`src/rtl/ahb_bus_arbiter.sv`:
```
// Two-master AHB-Lite arbiter: grants, address/data-phase owner tracking, burst and lock protection.
// Optional bus locking is compiled in with the macro AHB_ARB_LOCK_EN.
module ahb_bus_arbiter #(
  parameter int ROUND_ROBIN    = 1,
  parameter int DEFAULT_MASTER = 0,
  parameter int MAX_HOLD       = 16
) (
  input  logic       HCLK,
  input  logic       HRESET,
  input  logic       HBUSREQ_M0,
  input  logic       HBUSREQ_M1,
  input  logic [1:0] HTRANS_M0,
  input  logic [1:0] HTRANS_M1,
  input  logic [2:0] HBURST_M0,
  input  logic [2:0] HBURST_M1,
`ifdef AHB_ARB_LOCK_EN
  input  logic       HLOCK_M0,
  input  logic       HLOCK_M1,
`endif
  input  logic       HREADY,
  output logic       HGRANT_M0,
  output logic       HGRANT_M1,
  output logic       HMASTER,
  output logic       HMASTER_D,
  output logic       HMASTLOCK
);

  localparam logic [1:0] TR_IDLE   = 2'b00;
  localparam logic [1:0] TR_BUSY   = 2'b01;
  localparam logic [1:0] TR_NONSEQ = 2'b10;
  localparam logic [1:0] TR_SEQ    = 2'b11;

  localparam logic DEF_M = (DEFAULT_MASTER != 0);
  localparam logic RR_EN = (ROUND_ROBIN != 0);
  localparam int   HW    = $clog2(MAX_HOLD + 1);
  localparam logic [HW-1:0] HOLD_LAST = HW'(MAX_HOLD - 1);

  typedef enum logic [1:0] {
    ST_ARB    = 2'd0,
    ST_BURST  = 2'd1,
    ST_LOCKED = 2'd2
  } state_t;

  state_t        state_reg, state_next;
  logic          grant_reg, grant_next;
  logic          last_served_reg, last_served_next;
  logic          hmaster_reg, hmaster_next;
  logic          hmaster_d_reg, hmaster_d_next;
  logic [3:0]    beat_cnt_reg, beat_cnt_next;
  logic [HW-1:0] hold_cnt_reg, hold_cnt_next;

  logic [1:0] req;
  logic [1:0] lock_req;
  logic [1:0] owner_trans;
  logic [2:0] owner_burst;
  logic       beat_accepted;
  logic       burst_start;
  logic       lock_enter;
  logic       hold_event;
  logic       arb_grant;
  logic       arb_valid;
  logic       do_arb;
  logic       use_hold;
  logic [3:0] beat_load;

  assign req = {HBUSREQ_M1, HBUSREQ_M0};

`ifdef AHB_ARB_LOCK_EN
  assign lock_req = {HLOCK_M1, HLOCK_M0};
`else
  assign lock_req = 2'b00;
`endif

  // Transfer qualifiers always come from the address-phase owner, not the grantee.
  assign owner_trans   = hmaster_reg ? HTRANS_M1 : HTRANS_M0;
  assign owner_burst   = hmaster_reg ? HBURST_M1 : HBURST_M0;
  assign beat_accepted = (owner_trans == TR_NONSEQ) || (owner_trans == TR_SEQ);
  assign burst_start   = (owner_trans == TR_NONSEQ) && (owner_burst >= 3'b010);
  assign lock_enter    = req[grant_reg] && lock_req[grant_reg];
  assign hold_event    = beat_accepted && req[~grant_reg] && (hmaster_reg == grant_reg);

  always_comb begin
    beat_load = 4'd15;
    case (owner_burst)
      3'b010, 3'b011: beat_load = 4'd3;
      3'b100, 3'b101: beat_load = 4'd7;
      default:        beat_load = 4'd15;
    endcase
  end

  always_comb begin
    arb_valid = |req;
    arb_grant = DEF_M;
    if (req[0] && req[1]) begin
      arb_grant = RR_EN ? ~last_served_reg : 1'b0;
    end else if (req[0]) begin
      arb_grant = 1'b0;
    end else if (req[1]) begin
      arb_grant = 1'b1;
    end
  end

  always_comb begin
    state_next       = state_reg;
    grant_next       = grant_reg;
    last_served_next = last_served_reg;
    hmaster_next     = hmaster_reg;
    hmaster_d_next   = hmaster_d_reg;
    beat_cnt_next    = beat_cnt_reg;
    hold_cnt_next    = hold_cnt_reg;
    do_arb           = 1'b0;
    use_hold         = 1'b0;
    if (HREADY) begin
      hmaster_next   = grant_reg;
      hmaster_d_next = hmaster_reg;
      unique case (state_reg)
        ST_ARB: begin
          if (burst_start) begin
            state_next       = ST_BURST;
            beat_cnt_next    = beat_load;
            last_served_next = hmaster_reg;
            hold_cnt_next    = '0;
          end else if (lock_enter) begin
            state_next    = ST_LOCKED;
            hold_cnt_next = '0;
          end else begin
            do_arb   = 1'b1;
            use_hold = 1'b1;
          end
        end
        ST_BURST: begin
          if (owner_trans == TR_BUSY) begin
            beat_cnt_next = beat_cnt_reg;
          end else if ((owner_trans == TR_SEQ) && (beat_cnt_reg != 4'd1)) begin
            beat_cnt_next = beat_cnt_reg - 4'd1;
          end else if (lock_enter) begin
            // Last beat or early termination: either lock or hand back to arbitration.
            state_next = ST_LOCKED;
          end else begin
            state_next = ST_ARB;
            do_arb     = 1'b1;
          end
        end
        ST_LOCKED: begin
          if ((hmaster_reg == grant_reg) && !lock_req[hmaster_reg] &&
              (owner_trans != TR_BUSY)) begin
            state_next = ST_ARB;
            do_arb     = 1'b1;
          end
        end
        default: state_next = ST_ARB;
      endcase

      if (do_arb) begin
        hold_cnt_next = '0;
        if (use_hold && hold_event && (hold_cnt_reg == HOLD_LAST)) begin
          grant_next       = ~grant_reg;
          last_served_next = ~grant_reg;
        end else begin
          grant_next = arb_grant;
          if (arb_valid) begin
            last_served_next = arb_grant;
          end
          if (use_hold && hold_event && (arb_grant == grant_reg)) begin
            hold_cnt_next = hold_cnt_reg + 1'b1;
          end
        end
      end
    end
  end

  always_ff @(posedge HCLK or posedge HRESET) begin
    if (HRESET) begin
      state_reg       <= ST_ARB;
      grant_reg       <= DEF_M;
      last_served_reg <= ~DEF_M;
      hmaster_reg     <= DEF_M;
      hmaster_d_reg   <= DEF_M;
      beat_cnt_reg    <= 4'd0;
      hold_cnt_reg    <= '0;
    end else begin
      state_reg       <= state_next;
      grant_reg       <= grant_next;
      last_served_reg <= last_served_next;
      hmaster_reg     <= hmaster_next;
      hmaster_d_reg   <= hmaster_d_next;
      beat_cnt_reg    <= beat_cnt_next;
      hold_cnt_reg    <= hold_cnt_next;
    end
  end

`ifdef AHB_ARB_LOCK_EN
  logic hmastlock_reg;

  // Lock indication follows the grantee so it lines up with HMASTER.
  always_ff @(posedge HCLK or posedge HRESET) begin
    if (HRESET) begin
      hmastlock_reg <= 1'b0;
    end else if (HREADY) begin
      hmastlock_reg <= lock_req[grant_reg];
    end
  end

  assign HMASTLOCK = hmastlock_reg;
`else
  assign HMASTLOCK = 1'b0;
`endif

  assign HGRANT_M0 = ~grant_reg;
  assign HGRANT_M1 = grant_reg;
  assign HMASTER   = hmaster_reg;
  assign HMASTER_D = hmaster_d_reg;

endmodule
```
`config.mk`:
```
export PLATFORM = ihp-sg13g2
export DESIGN_NAME = ahb_bus_arbiter
export DESIGN_NICKNAME = d
export VERILOG_FILES = /design/src/rtl/ahb_bus_arbiter.sv
export SDC_FILE = /design/constraint.sdc
export NUM_CORES = 1
export LEC_CHECK = 0
export ABC_AREA = 1
export ABC_CLOCK_PERIOD_IN_PS = 1300
export BUFFER_PORTS_ARGS = -buffer_cell sg13g2_buf_2
export CAP_MARGIN = 20
export CORE_UTILIZATION = 40
export CTS_BUF_LIST = sg13g2_buf_2
export DETAILED_ROUTE_END_ITERATION = 8
export HOLD_SLACK_MARGIN = 0.03
export PLACE_DENSITY = 0.71
export SLEW_MARGIN = 25
export SYNTH_ARGS = -nofsm -noshare
export SYNTH_HDL_FRONTEND = slang
export SYNTH_SLANG_ARGS = --single-unit
```
`constraint.sdc`:
```
create_clock -name HCLK -period 1.3 [get_ports HCLK]
set_clock_uncertainty 0.1 [all_clocks]
set_input_delay 0.13 -clock HCLK [delete_from_list [all_inputs] [get_ports HCLK]]
set_output_delay 0.13 -clock HCLK [all_outputs]
set_load 0.03 [all_outputs]
```
==> flow_summary_export.csv, run 1 <==
group,metric,value,unit
layout,diodes,0,
routing,first_pass_iters,4,
sta,tightest_slew,0.2359,ns
critical_path,arrival,1.27,ns
routing,vias_per_cell,5.516,
clock_tree,cts_sinks,15,
synth,synth_seq_cells,15,
grt,antenna_found_initial,0,
place,dp_hpwl,2.722,mm
grt,grt_pass1_vias,992,
layout,largest_reg_flops,5,
synth,synth_top_cell_by_area,"dfrbpq_1",
sta,period_needed,1.304,ns
place,placed_area,0.002068,sq mm
synth,ys_top_cells_by_area,"dfrbpq_1, nand2_1, inv_1",
synth,synth_nets,169,
clock_tree,cts_tree,"built",
outcome,violations,"negative setup slack",
floorplan,core,0.004411,sq mm
place,port_buffers,16,
critical_path,endpoint_kind,"register",
sta,finalHoldViolations,0,
routing,drtIter0Drc,99,
clock_tree,clk_pin_slew,0.05,ns
grt,grt_pass1_wl,5.673,mm
clock_tree,cts_buffer_depth,2,
pwr,powerDensity,869.4,mW/mm^2
critical_path,cpMaxStageDelayCell,"dfrbpq_2",
synth,synth.distinct_cells,22,
pwr,ir_worst_vdd,5.611,mV
hold_path,hold_class,"input port to register",
pwr,clkPwrFrac,11.6,%
sta,maxSlewHeadroom,90.59,%
synth,netlist.area_leader.share,38.43,%
outcome,status,"finished, violations left",
pwr,p_leak,145.8,nW
hold_path,min_delay_path_depth,4,
routing,wl_per_cell,18.99,um
grt,grt_max_degree,9,
pwr,power.share.switching,36.35,%
sta,report.final.slew_viol_count,0,
critical_path,criticalPathCategory,"register to register",
floorplan,die_w,104.1,um
critical_path,path_max_fanout,7,
synth,yosysSeqAreaShare,38.43,%
critical_path,r2r-end,"hold_cnt_reg[1]$_DFFE_PP0P_",
hold_path,holdPathEnd,"last_served_reg$_DFFE_PP1P_",
layout,nets,202,
layout,area_growth_syn_to_layout,17.08,%
clock_tree,ctsHtreeMaxLevel,2,
grt,grt_overflow,0,
critical_path,cpLargestDelayFamily,"simple AND/OR/NAND/NOR gates",
sta,setup_ws,-0.004311,ns
routing,ant_nets,0,
critical_path,crit_chain,"inv_8, nand2_2, nand2_2, nor2_2, a21oi_2, nor2_2, nand2_2, o21ai_1, buf_2, nor2_2, a21oi_2",
sta,fin_hold_ws,0.09117,ns
pwr,comb_power_share,41.4,%
routing,via_count,1037,
layout,fin_area,0.002239,sq mm
critical_path,rr_startpoint,"HMASTER$_DFFE_PP0P_",
flow_run,maxCapViolations,0,
sta,report.final.setup_viol,2,
floorplan,die_h,104.1,um
grt,track_usage,4.695,%
synth,synthCells,154,
hold_path,min_from,"HREADY",
floorplan,taps,0,
clock_tree,clkLatencyLatePin,0.19,ns
layout,post-route-util,50.76,%
floorplan,rows,17,
pwr,p_switching,707.6,uW
synth,synth-warning-count,1,
critical_path,r2r_setup_slack,-0.004,ns
critical_path,path_buf_inv,2,
synth,synth_area_per_cell,12.42,sq um
sta,rsz0062_at_grt,"true",
clock_tree,cts_buffers,5,
critical_path,critPathMaxStageDelay,0.27,ns
critical_path,reg2reg_depth,11,
layout,drive_gt1_share,28.72,%
critical_path,worstPathRequired,1.27,ns
clock_tree,root_buffer,"buf_2",
floorplan,io-pin-count,20,
place,post-place-ws,0.02147,ns
critical_path,start_kind,"register",
pwr,p_int,1.239,mW
sta,fin_crit_sh,100.3,%
floorplan,die_area,0.01085,sq mm
sta,max_clock_freq,0.7667,GHz
pwr,power_frac_seq,46.9,%
floorplan,initial_core_util,43.36,%
sta,drv_fanout,0,
routing,wirelength,3.571,mm
sta,fin_tns_setup,-0.004943,ns
synth,synth_area,0.001912,sq mm
place,gp_congestion,0.4709,
routing,drc_errors,0,
power by group through the flow:
stage	clock network (mW)	logic, mW	registers, mW
global route	0.258	0.896	0.927
finish	0.226	0.807	0.914
floorplan	0	0.542	0.921
CTS	0.237	0.715	0.910
global placement	0	0.683	0.912
detailed placement	0	0.707	0.920
cell type report:
class / instances / area, sq um
tie: 1 / 7.258
timing repair buffer: 29 / 261.3
inverter: 29 / 177.8
fill: 267 / 2172
sequential: 15 / 736.6
clock buffer: 7 / 63.50
clock inverter: 1 / 5.443
multi-input combinational: 106 / 987.0
cell families (layout without fill, tap and decap cells):
group	Yosys count	after routing	synth area share, %
other	1	1	0.3795
buffers and inverters	32	66	12.14
and+or+nand+nor	71	71	31.03
DFF	15	15	38.43
xor gates and xnor gates	3	3	2.277
AOI/OAI and AO/OA	32	32	15.75
placed cells by master (no fill, tap or decap), drive strengths merged, types with 3 or more instances in the layout:
master | synthesis | final
a21oi | 14 | 14
buf | 3 | 36
dfrbpq | 15 | 15
inv | 29 | 30
nand2 | 38 | 38
nand3 | 9 | 9
nor2 | 17 | 17
nor3 | 4 | 4
o21ai | 16 | 16
xnor2 | 3 | 3
timing repair:
| action | 4_1_cts | 5_1_grt |
|---|---|---|
| gates resized for setup | 1 | 15 |
| setup buffers | 0 | 4 |
| pin swaps | 0 | 4 |
| hold buffers | 0 | 0 |
| setup endpoints to repair | 1 | 11 |
worst max path at each step:
stage / startpoint / endpoint / slack [ns] / cells past startpoint
after detailed placement: HMASTER$_DFFE_PP0P_ / last_served_reg$_DFFE_PP1P_ / 0.02 / 11
after floorplan: HMASTER$_DFFE_PP0P_ / hold_cnt_reg[0]$_DFFE_PP0P_ / 0.03 / 10
after CTS: HMASTER$_DFFE_PP0P_ / last_served_reg$_DFFE_PP1P_ / 0.006 / 11
final: HMASTER$_DFFE_PP0P_ / hold_cnt_reg[1]$_DFFE_PP0P_ / -0.004 / 11
after global placement: HMASTER$_DFFE_PP0P_ / hold_cnt_reg[1]$_DFFE_PP0P_ / 0.06 / 8
after global routing: HMASTER$_DFFE_PP0P_ / hold_cnt_reg[2]$_DFFE_PP0P_ / -0.12 / 10
layer usage:
layer   vias to the layer above  GRT usage (%)  part of all wire [%]  wire length (um)
Metal2                      456          12.26                    56              2004
Metal4                        0         0.2254                   2.8                99
Metal5                        -              0                     0                 0
Metal1                      563              -                     -                 -
Metal3                       18          7.001                    41              1468
worst register-to-register path, delay by kind of cell (launching register included):
kind / cells / stage delay (ns)
AND/OR/NAND/NOR: 6 / 0.35
AO/OA/AOI/OAI: 3 / 0.28
flip-flops: 1 / 0.27
buffers and inverters: 2 / 0.17
per-stage QoR:
step                power, mW  instances
floorplan               1.463        154
global placement        1.594        176
detailed placement      1.627        176
CTS                     1.863        184
global route            2.081        188
finish                  1.947        188
cell usage after synthesis:
cell      number
a21o_1         1
a21oi_1       13
a21oi_2        1
a22oi_1        1
buf_1          2
buf_16         1
dfrbpq_1      15
inv_1         27
inv_2          1
inv_8          1
nand2_1       31
nand2_2        7
nand3_1        9
nand3b_1       1
nand4_1        1
nor2_1        13
nor2_2         4
nor2b_2        1
nor3_1         4
o21ai_1       16
tielo          1
xnor2_1        3
Power figures use the tool's default switching activity.
==> inputs of run 2 (changes only) <==
--- a/config.mk
+++ b/config.mk
@@ -6,7 +6,7 @@
 export NUM_CORES = 1
 export LEC_CHECK = 0
 export ABC_AREA = 1
-export ABC_CLOCK_PERIOD_IN_PS = 1300
+export ABC_CLOCK_PERIOD_IN_PS = 1100
 export BUFFER_PORTS_ARGS = -buffer_cell sg13g2_buf_2
 export CAP_MARGIN = 20
 export CORE_UTILIZATION = 40
==> constraint.sdc (replaced) <==
create_clock -name HCLK -period 1.1 [get_ports HCLK]
set_clock_uncertainty 0.1 [all_clocks]
set_input_delay 0.11 -clock HCLK [delete_from_list [all_inputs] [get_ports HCLK]]
set_output_delay 0.11 -clock HCLK [all_outputs]
set_load 0.03 [all_outputs]
==> run 2 against run 1 <==
Net effect:
- the flow still finishes with violations (negative setup slack)
- setup slack worse by 0.20 ns
- clock-buffer cell count unchanged
- clock power up 19%
- core utilization up 5.6 points
- largest power group is now combinational cells
- critical endpoint is now hold_cnt_reg[3]$_DFFE_PP0P_
- hold slack better by 0.048 ns
- die area unchanged
- sequential power up 15%
- critical path type unchanged
- non-clock buffer count up 30
==> flow_summary_export.csv, run 2 (synthesis results as in run 1) <==
group,metric,value,unit
layout,nets,232,
place,dp_cells,204,
floorplan,die_area,0.01085,sq mm
critical_path,r2r_setup_slack,-0.21,ns
layout,final_common_cell,"buf_1",
routing,drc_errors,0,
routing,ant_nets,0,
sta,maxSlewHeadroom,93.27,%
outcome,status,"finished, violations left",
place,port_buffers,16,
critical_path,critPathMaxStageDelay,0.28,ns
clock_tree,cts_buffer_depth,2,
critical_path,rr_startpoint,"HMASTER$_DFFE_PP0P_",
place,gp_congestion,0.4815,
floorplan,taps,0,
routing,wl_per_cell,17.02,um
pwr,ir_worst_vdd,7.612,mV
critical_path,crit_end,"hold_cnt_reg[3]$_DFFE_PP0P_",
floorplan,die_w,104.1,um
clock_tree,cts_buffers,5,
layout,drive_gt1_share,27.06,%
layout,fin_area,0.002484,sq mm
clock_tree,cts_sinks,15,
critical_path,reg2reg_depth,11,
hold_path,hold_class,"input port to asynchronous set/reset pin",
grt,antenna_found_initial,0,
layout,fillCellCount,270,
critical_path,worstPathRequired,1.07,ns
clock_tree,clk_pin_slew,0.06,ns
sta,tightest_slew,0.1688,ns
clock_tree,cts_tree,"built",
layout,diodes,0,
pwr,p_leak,130.9,nW
floorplan,die_h,104.1,um
grt,track_usage,5.353,%
sta,finalHoldViolations,0,
critical_path,criticalPathCategory,"register to register",
sta,drv_fanout,0,
clock_tree,ctsHtreeMaxLevel,2,
pwr,powerDensity,990.9,mW/mm^2
critical_path,crit_chain,"nor2_2, nor2_2, nand2_2, buf_2, nand2_2, nand2_2, nor2b_2, nand3_1, a21oi_1, nand2_1, o21ai_1",
sta,period_needed,1.307,ns
sta,fin_crit_sh,118.8,%
floorplan,io-pin-count,20,
critical_path,start_kind,"register",
critical_path,cp_common_cell,"nand2_2",
sta,setup_ws,-0.2068,ns
clock_tree,root_buffer,"buf_2",
clock_tree,clkLatencyLatePin,0.20,ns
outcome,violations,"negative setup slack",
critical_path,setup.worst_path.start,"HMASTER$_DFFE_PP0P_",
place,placed_area,0.002308,sq mm
layout,largest_reg_flops,5,
floorplan,rows,17,
routing,first_pass_iters,4,
critical_path,path_max_fanout,7,
floorplan,core,0.004411,sq mm
layout,area_growth_syn_to_layout,29.89,%
grt,grt_overflow,0,
sta,report.final.setup_viol,13,
layout,fin_cells,218,
routing,vias_per_cell,5.023,
critical_path,endpoint_kind,"register",
grt,grt_pass1_wl,6.386,mm
grt,grt_pass1_vias,1106,
layout,post-route-util,56.31,%
critical_path,cpMaxStageDelayCell,"dfrbpq_2",
place,dp_hpwl,2.949,mm
sta,report.final.slew_viol_count,0,
layout,layout_common_cells,"buf_1, inv_1, buf_2",
routing,wirelength,3.710,mm
critical_path,r2r-end,"hold_cnt_reg[3]$_DFFE_PP0P_",
grt,grt_max_degree,8,
routing,via_count,1095,
sta,rsz0062_at_grt,"true",
floorplan,initial_core_util,43.36,%
routing,drtIter0Drc,37,
flow_run,maxCapViolations,0,
critical_path,arrival,1.28,ns
sta,max_clock_freq,0.7653,GHz
[run 2: cell count changes in the layout (fill, tap and decap cells not counted), sizes merged]
| cell | before | now |
|---|---|---|
| dlygate4sd3 | 0 | 1 |
| buf | 36 | 65 |
[run 2: worst min-delay path by stage]
stage / to
global placement: hold_cnt_reg[4]$_DFFE_PP0P_
detailed placement: hold_cnt_reg[4]$_DFFE_PP0P_
finish: hold_cnt_reg[1]$_DFFE_PP0P_
global route: hold_cnt_reg[1]$_DFFE_PP0P_
floorplan: hold_cnt_reg[4]$_DFFE_PP0P_
CTS: hold_cnt_reg[1]$_DFFE_PP0P_
[run 2: what timing repair did]
item	4_1_cts	5_1_grt
gates resized for setup	8	6
cloned	0	0
pin swaps	4	2
setup endpoints to repair	13	13
setup buffers	4	1
hold endpoints to repair	1	0
hold buffers	1	0
[run 2: metal layers]
metal	vias up	global-route usage, %	wire, um
Metal5	-	0	0
Metal4	0	0	101
Metal3	16	7.607	1435
Metal2	458	14.74	2173
Metal1	621	-	-
[run 2: worst max-delay path, delay by kind of cell, from the launching register on]
| family | cells | cell delay (ns) |
|---|---|---|
| simple gates | 8 | 0.57 |
| flops | 1 | 0.28 |
| compound gates | 2 | 0.13 |
| buf+inv | 1 | 0.09 |
[run 2: area by class of cell]
| class | count | area (sq um) | area share (%) |
|---|---|---|---|
| Clock buffer | 7 | 63.50 | 2.557 |
| Clock inverter | 1 | 5.443 | 0.2191 |
| Sequential cell | 15 | 736.6 | 29.66 |
| Timing Repair Buffer | 59 | 493.5 | 19.87 |
| Tie cell | 1 | 7.258 | 0.2922 |
| Multi-Input combinational cell | 106 | 997.9 | 40.18 |
| Inverter | 29 | 179.6 | 7.232 |
[run 2: power by group]
group          total (mW)  switching [mW]  internal, mW
clock network       0.268           0.141         0.127
logic                1.14           0.666         0.474
registers            1.05          0.0803         0.972
[run 2: through the flow]
step | worst slack, ns | total power, mW | hold WS [ns] | TNS [ns]
floorplan | -0.1693 | 1.749 | 0.1463 | -1.225
global placement | -0.1188 | 2.055 | 0.1567 | -1.074
detailed placement | -0.1664 | 2.093 | 0.1609 | -1.658
CTS | -0.1692 | 2.437 | 0.1328 | -1.742
global route | -0.3032 | 2.655 | 0.1320 | -3.207
finish | -0.2068 | 2.461 | 0.1389 | -2.030
==> inputs of run 3 (changes only) <==
--- a/config.mk
+++ b/config.mk
@@ -6,14 +6,14 @@
 export NUM_CORES = 1
 export LEC_CHECK = 0
 export ABC_AREA = 1
-export ABC_CLOCK_PERIOD_IN_PS = 1100
+export ABC_CLOCK_PERIOD_IN_PS = 1470
 export BUFFER_PORTS_ARGS = -buffer_cell sg13g2_buf_2
 export CAP_MARGIN = 20
 export CORE_UTILIZATION = 40
 export CTS_BUF_LIST = sg13g2_buf_2
 export DETAILED_ROUTE_END_ITERATION = 8
 export HOLD_SLACK_MARGIN = 0.03
-export PLACE_DENSITY = 0.71
+export PLACE_DENSITY = 0.68
 export SLEW_MARGIN = 25
 export SYNTH_ARGS = -nofsm -noshare
 export SYNTH_HDL_FRONTEND = slang
==> constraint.sdc (replaced) <==
create_clock -name HCLK -period 1.47 [get_ports HCLK]
set_clock_uncertainty 0.1 [all_clocks]
set_input_delay 0.147 -clock HCLK [delete_from_list [all_inputs] [get_ports HCLK]]
set_output_delay 0.147 -clock HCLK [all_outputs]
set_load 0.03 [all_outputs]
==> run 3 against run 2 <==
Net effect:
- the flow now finishes without violations
- sequential share of layout area up 5.6 points
- clock power down 38%
- power down 36%
- critical endpoint unchanged
- largest cell class unchanged
- highest routed layer unchanged
==> flow_summary_export.csv, run 3 (synthesis results as in run 1) <==
group,metric,value,unit
grt,track_usage,4.734,%
critical_path,cpLargestDelayFamily,"flip-flops",
routing,vias_per_cell,5.404,
critical_path,r2r-end,"hold_cnt_reg[3]$_DFFE_PP0P_",
critical_path,worstPathRequired,1.43,ns
grt,grt_max_degree,9,
floorplan,die_area,0.01085,sq mm
clock_tree,clk_pin_slew,0.06,ns
routing,first_pass_iters,4,
sta,tightest_slew,0.1956,ns
floorplan,rows,17,
floorplan,core,0.004411,sq mm
pwr,power.share.switching,36.05,%
outcome,status,"completed",
routing,via_count,962,
sta,rsz0062_at_grt,"false",
sta,finalHoldViolations,0,
hold_path,holdPathEnd,"last_served_reg$_DFFE_PP1P_",
critical_path,rr_startpoint,"HMASTER$_DFFE_PP0P_",
critical_path,critPathMaxStageDelay,0.26,ns
critical_path,start_kind,"register",
clock_tree,cts_tree,"built",
sta,fin_crit_sh,91.12,%
pwr,clkPwrFrac,10.5,%
sta,max_clock_freq,0.7466,GHz
routing,wirelength,3.349,mm
pwr,powerDensity,756.1,mW/mm^2
sta,fin_tns_setup,0,ns
clock_tree,cts-hold-fix-buffers,0,
hold_path,min_delay_path_depth,4,
pwr,comb_power_share,38.3,%
floorplan,initial_core_util,43.36,%
critical_path,cpMaxStageDelayCell,"dfrbpq_2",
layout,layout_common_cells,"nand2_1, inv_1, buf_2",
hold_path,min_from,"HREADY",
grt,grt_pass1_vias,932,
critical_path,path_buf_inv,2,
clock_tree,cts_buffers,5,
sta,report.final.setup_viol,0,
critical_path,r2r_setup_slack,0.13,ns
pwr,ir_worst_vdd,6.223,mV
routing,ant_nets,0,
routing,drc_errors,0,
critical_path,criticalPathCategory,"register to register",
layout,final_common_cell,"nand2_1",
place,port_buffers,16,
layout,regArea,736.6,sq um
layout,diodes,0,
routing,wl_per_cell,18.81,um
hold_path,hold_class,"input port to register",
sta,drv_fanout,0,
critical_path,endpoint_kind,"register",
place,gp_congestion,0.4704,
floorplan,die_h,104.1,um
critical_path,path_max_fanout,7,
place,dp_hpwl,2.700,mm
grt,grt_overflow,0,
layout,nets,194,
routing,drtIter0Drc,57,
pwr,p_switching,569.7,uW
floorplan,taps,0,
critical_path,crit_chain,"buf_1, xnor2_1, nand2_1, nor2_2, nor2_2, nand2_2, o21ai_1, inv_2, o21ai_1",
sta,maxSlewHeadroom,92.20,%
pwr,p_leak,153.4,nW
critical_path,reg2reg_depth,9,
clock_tree,cts_sinks,15,
clock_tree,cts_buffer_depth,2,
clock_tree,clkLatencyLatePin,0.19,ns
grt,grt_pass1_wl,5.486,mm
layout,multi_input_area,938.0,sq um
pwr,p_int,1.011,mW
grt,antenna_found_initial,0,
critical_path,arrival,1.30,ns
flow_run,maxCapViolations,0,
layout,largest_reg_flops,5,
floorplan,io-pin-count,20,
layout,drive_gt1_share,21.91,%
sta,report.final.slew_viol_count,0,
sta,fin_hold_ws,0.08563,ns
sta,period_needed,1.339,ns
layout,fillCellCount,271,
pwr,power_frac_seq,51.2,%
floorplan,die_w,104.1,um
layout,area_growth_syn_to_layout,9.298,%
clock_tree,root_buffer,"buf_2",
clock_tree,ctsHtreeMaxLevel,2,
-- run 3: changes by cell type in the layout (fill, tap and decap cells not counted), sizes merged --
| cell | before | now |
|---|---|---|
| dlygate4sd3 | 1 | 0 |
| buf | 65 | 26 |
-- run 3: worst max-delay path by stage --
stage	start	end	slack [ns]	depth (start not counted)
finish	HMASTER$_DFFE_PP0P_	hold_cnt_reg[3]$_DFFE_PP0P_	0.13	9
global route	HMASTER$_DFFE_PP0P_	hold_cnt_reg[1]$_DFFE_PP0P_	0.002	10
CTS	HMASTER$_DFFE_PP0P_	hold_cnt_reg[3]$_DFFE_PP0P_	0.05	9
detailed placement	HMASTER$_DFFE_PP0P_	hold_cnt_reg[1]$_DFFE_PP0P_	0.09	10
global placement	HMASTER$_DFFE_PP0P_	hold_cnt_reg[1]$_DFFE_PP0P_	0.14	10
floorplan	HMASTER$_DFFE_PP0P_	hold_cnt_reg[0]$_DFFE_PP0P_	0.12	10
-- run 3: final cells by class --
cell class / instances / area share (%)
Clock buffer: 5 / 2.170
Multi-Input combinational cell: 106 / 44.88
Timing Repair Buffer: 21 / 8.767
Clock inverter: 1 / 0.2604
Inverter: 29 / 8.333
Tie cell: 1 / 0.3472
Sequential cell: 15 / 35.24
-- run 3: through the flow --
step	power [mW]	std cells	util [%]	instance area, sq um	worst slack [ns]
floorplan	1.292	154	-	1912	0.1237
global placement	1.390	172	46.15	2036	0.1383
finish	1.580	178	47.39	2090	0.1306
CTS	1.581	178	47.31	2087	0.04960
global route	1.697	178	47.39	2090	0.002449
detailed placement	1.417	172	46.15	2036	0.09221
-- run 3: power by group through the flow --
stage	Combinational, mW	Sequential [mW]	Clock, mW
floorplan	0.480	0.812	0
global placement	0.579	0.811	0
detailed placement	0.600	0.817	0
CTS	0.602	0.809	0.171
global route	0.687	0.823	0.187
finish	0.605	0.809	0.166
-- run 3: tightest hold or removal path, stage by stage --
cell	delay, ns
buf_2	0.07
inv_1	0.05
nand2_1	0.04
nand2_1	0.05
-- run 3: routing by layer --
| metal | vias to the layer above | wire length [um] | GRT usage [%] |
|---|---|---|---|
| Metal4 | 0 | 91 | 0 |
| Metal2 | 403 | 1876 | 12.62 |
| Metal5 | - | 0 | 0 |
| Metal1 | 544 | - | - |
| Metal3 | 15 | 1381 | 7.035 |
-- run 3: timing repair --
action | in CTS | in global routing
gates resized for setup | 0 | 2
setup endpoints to repair | 0 | 9
setup buffers | 0 | 0
endpoints found under the hold margin | 0 | 0
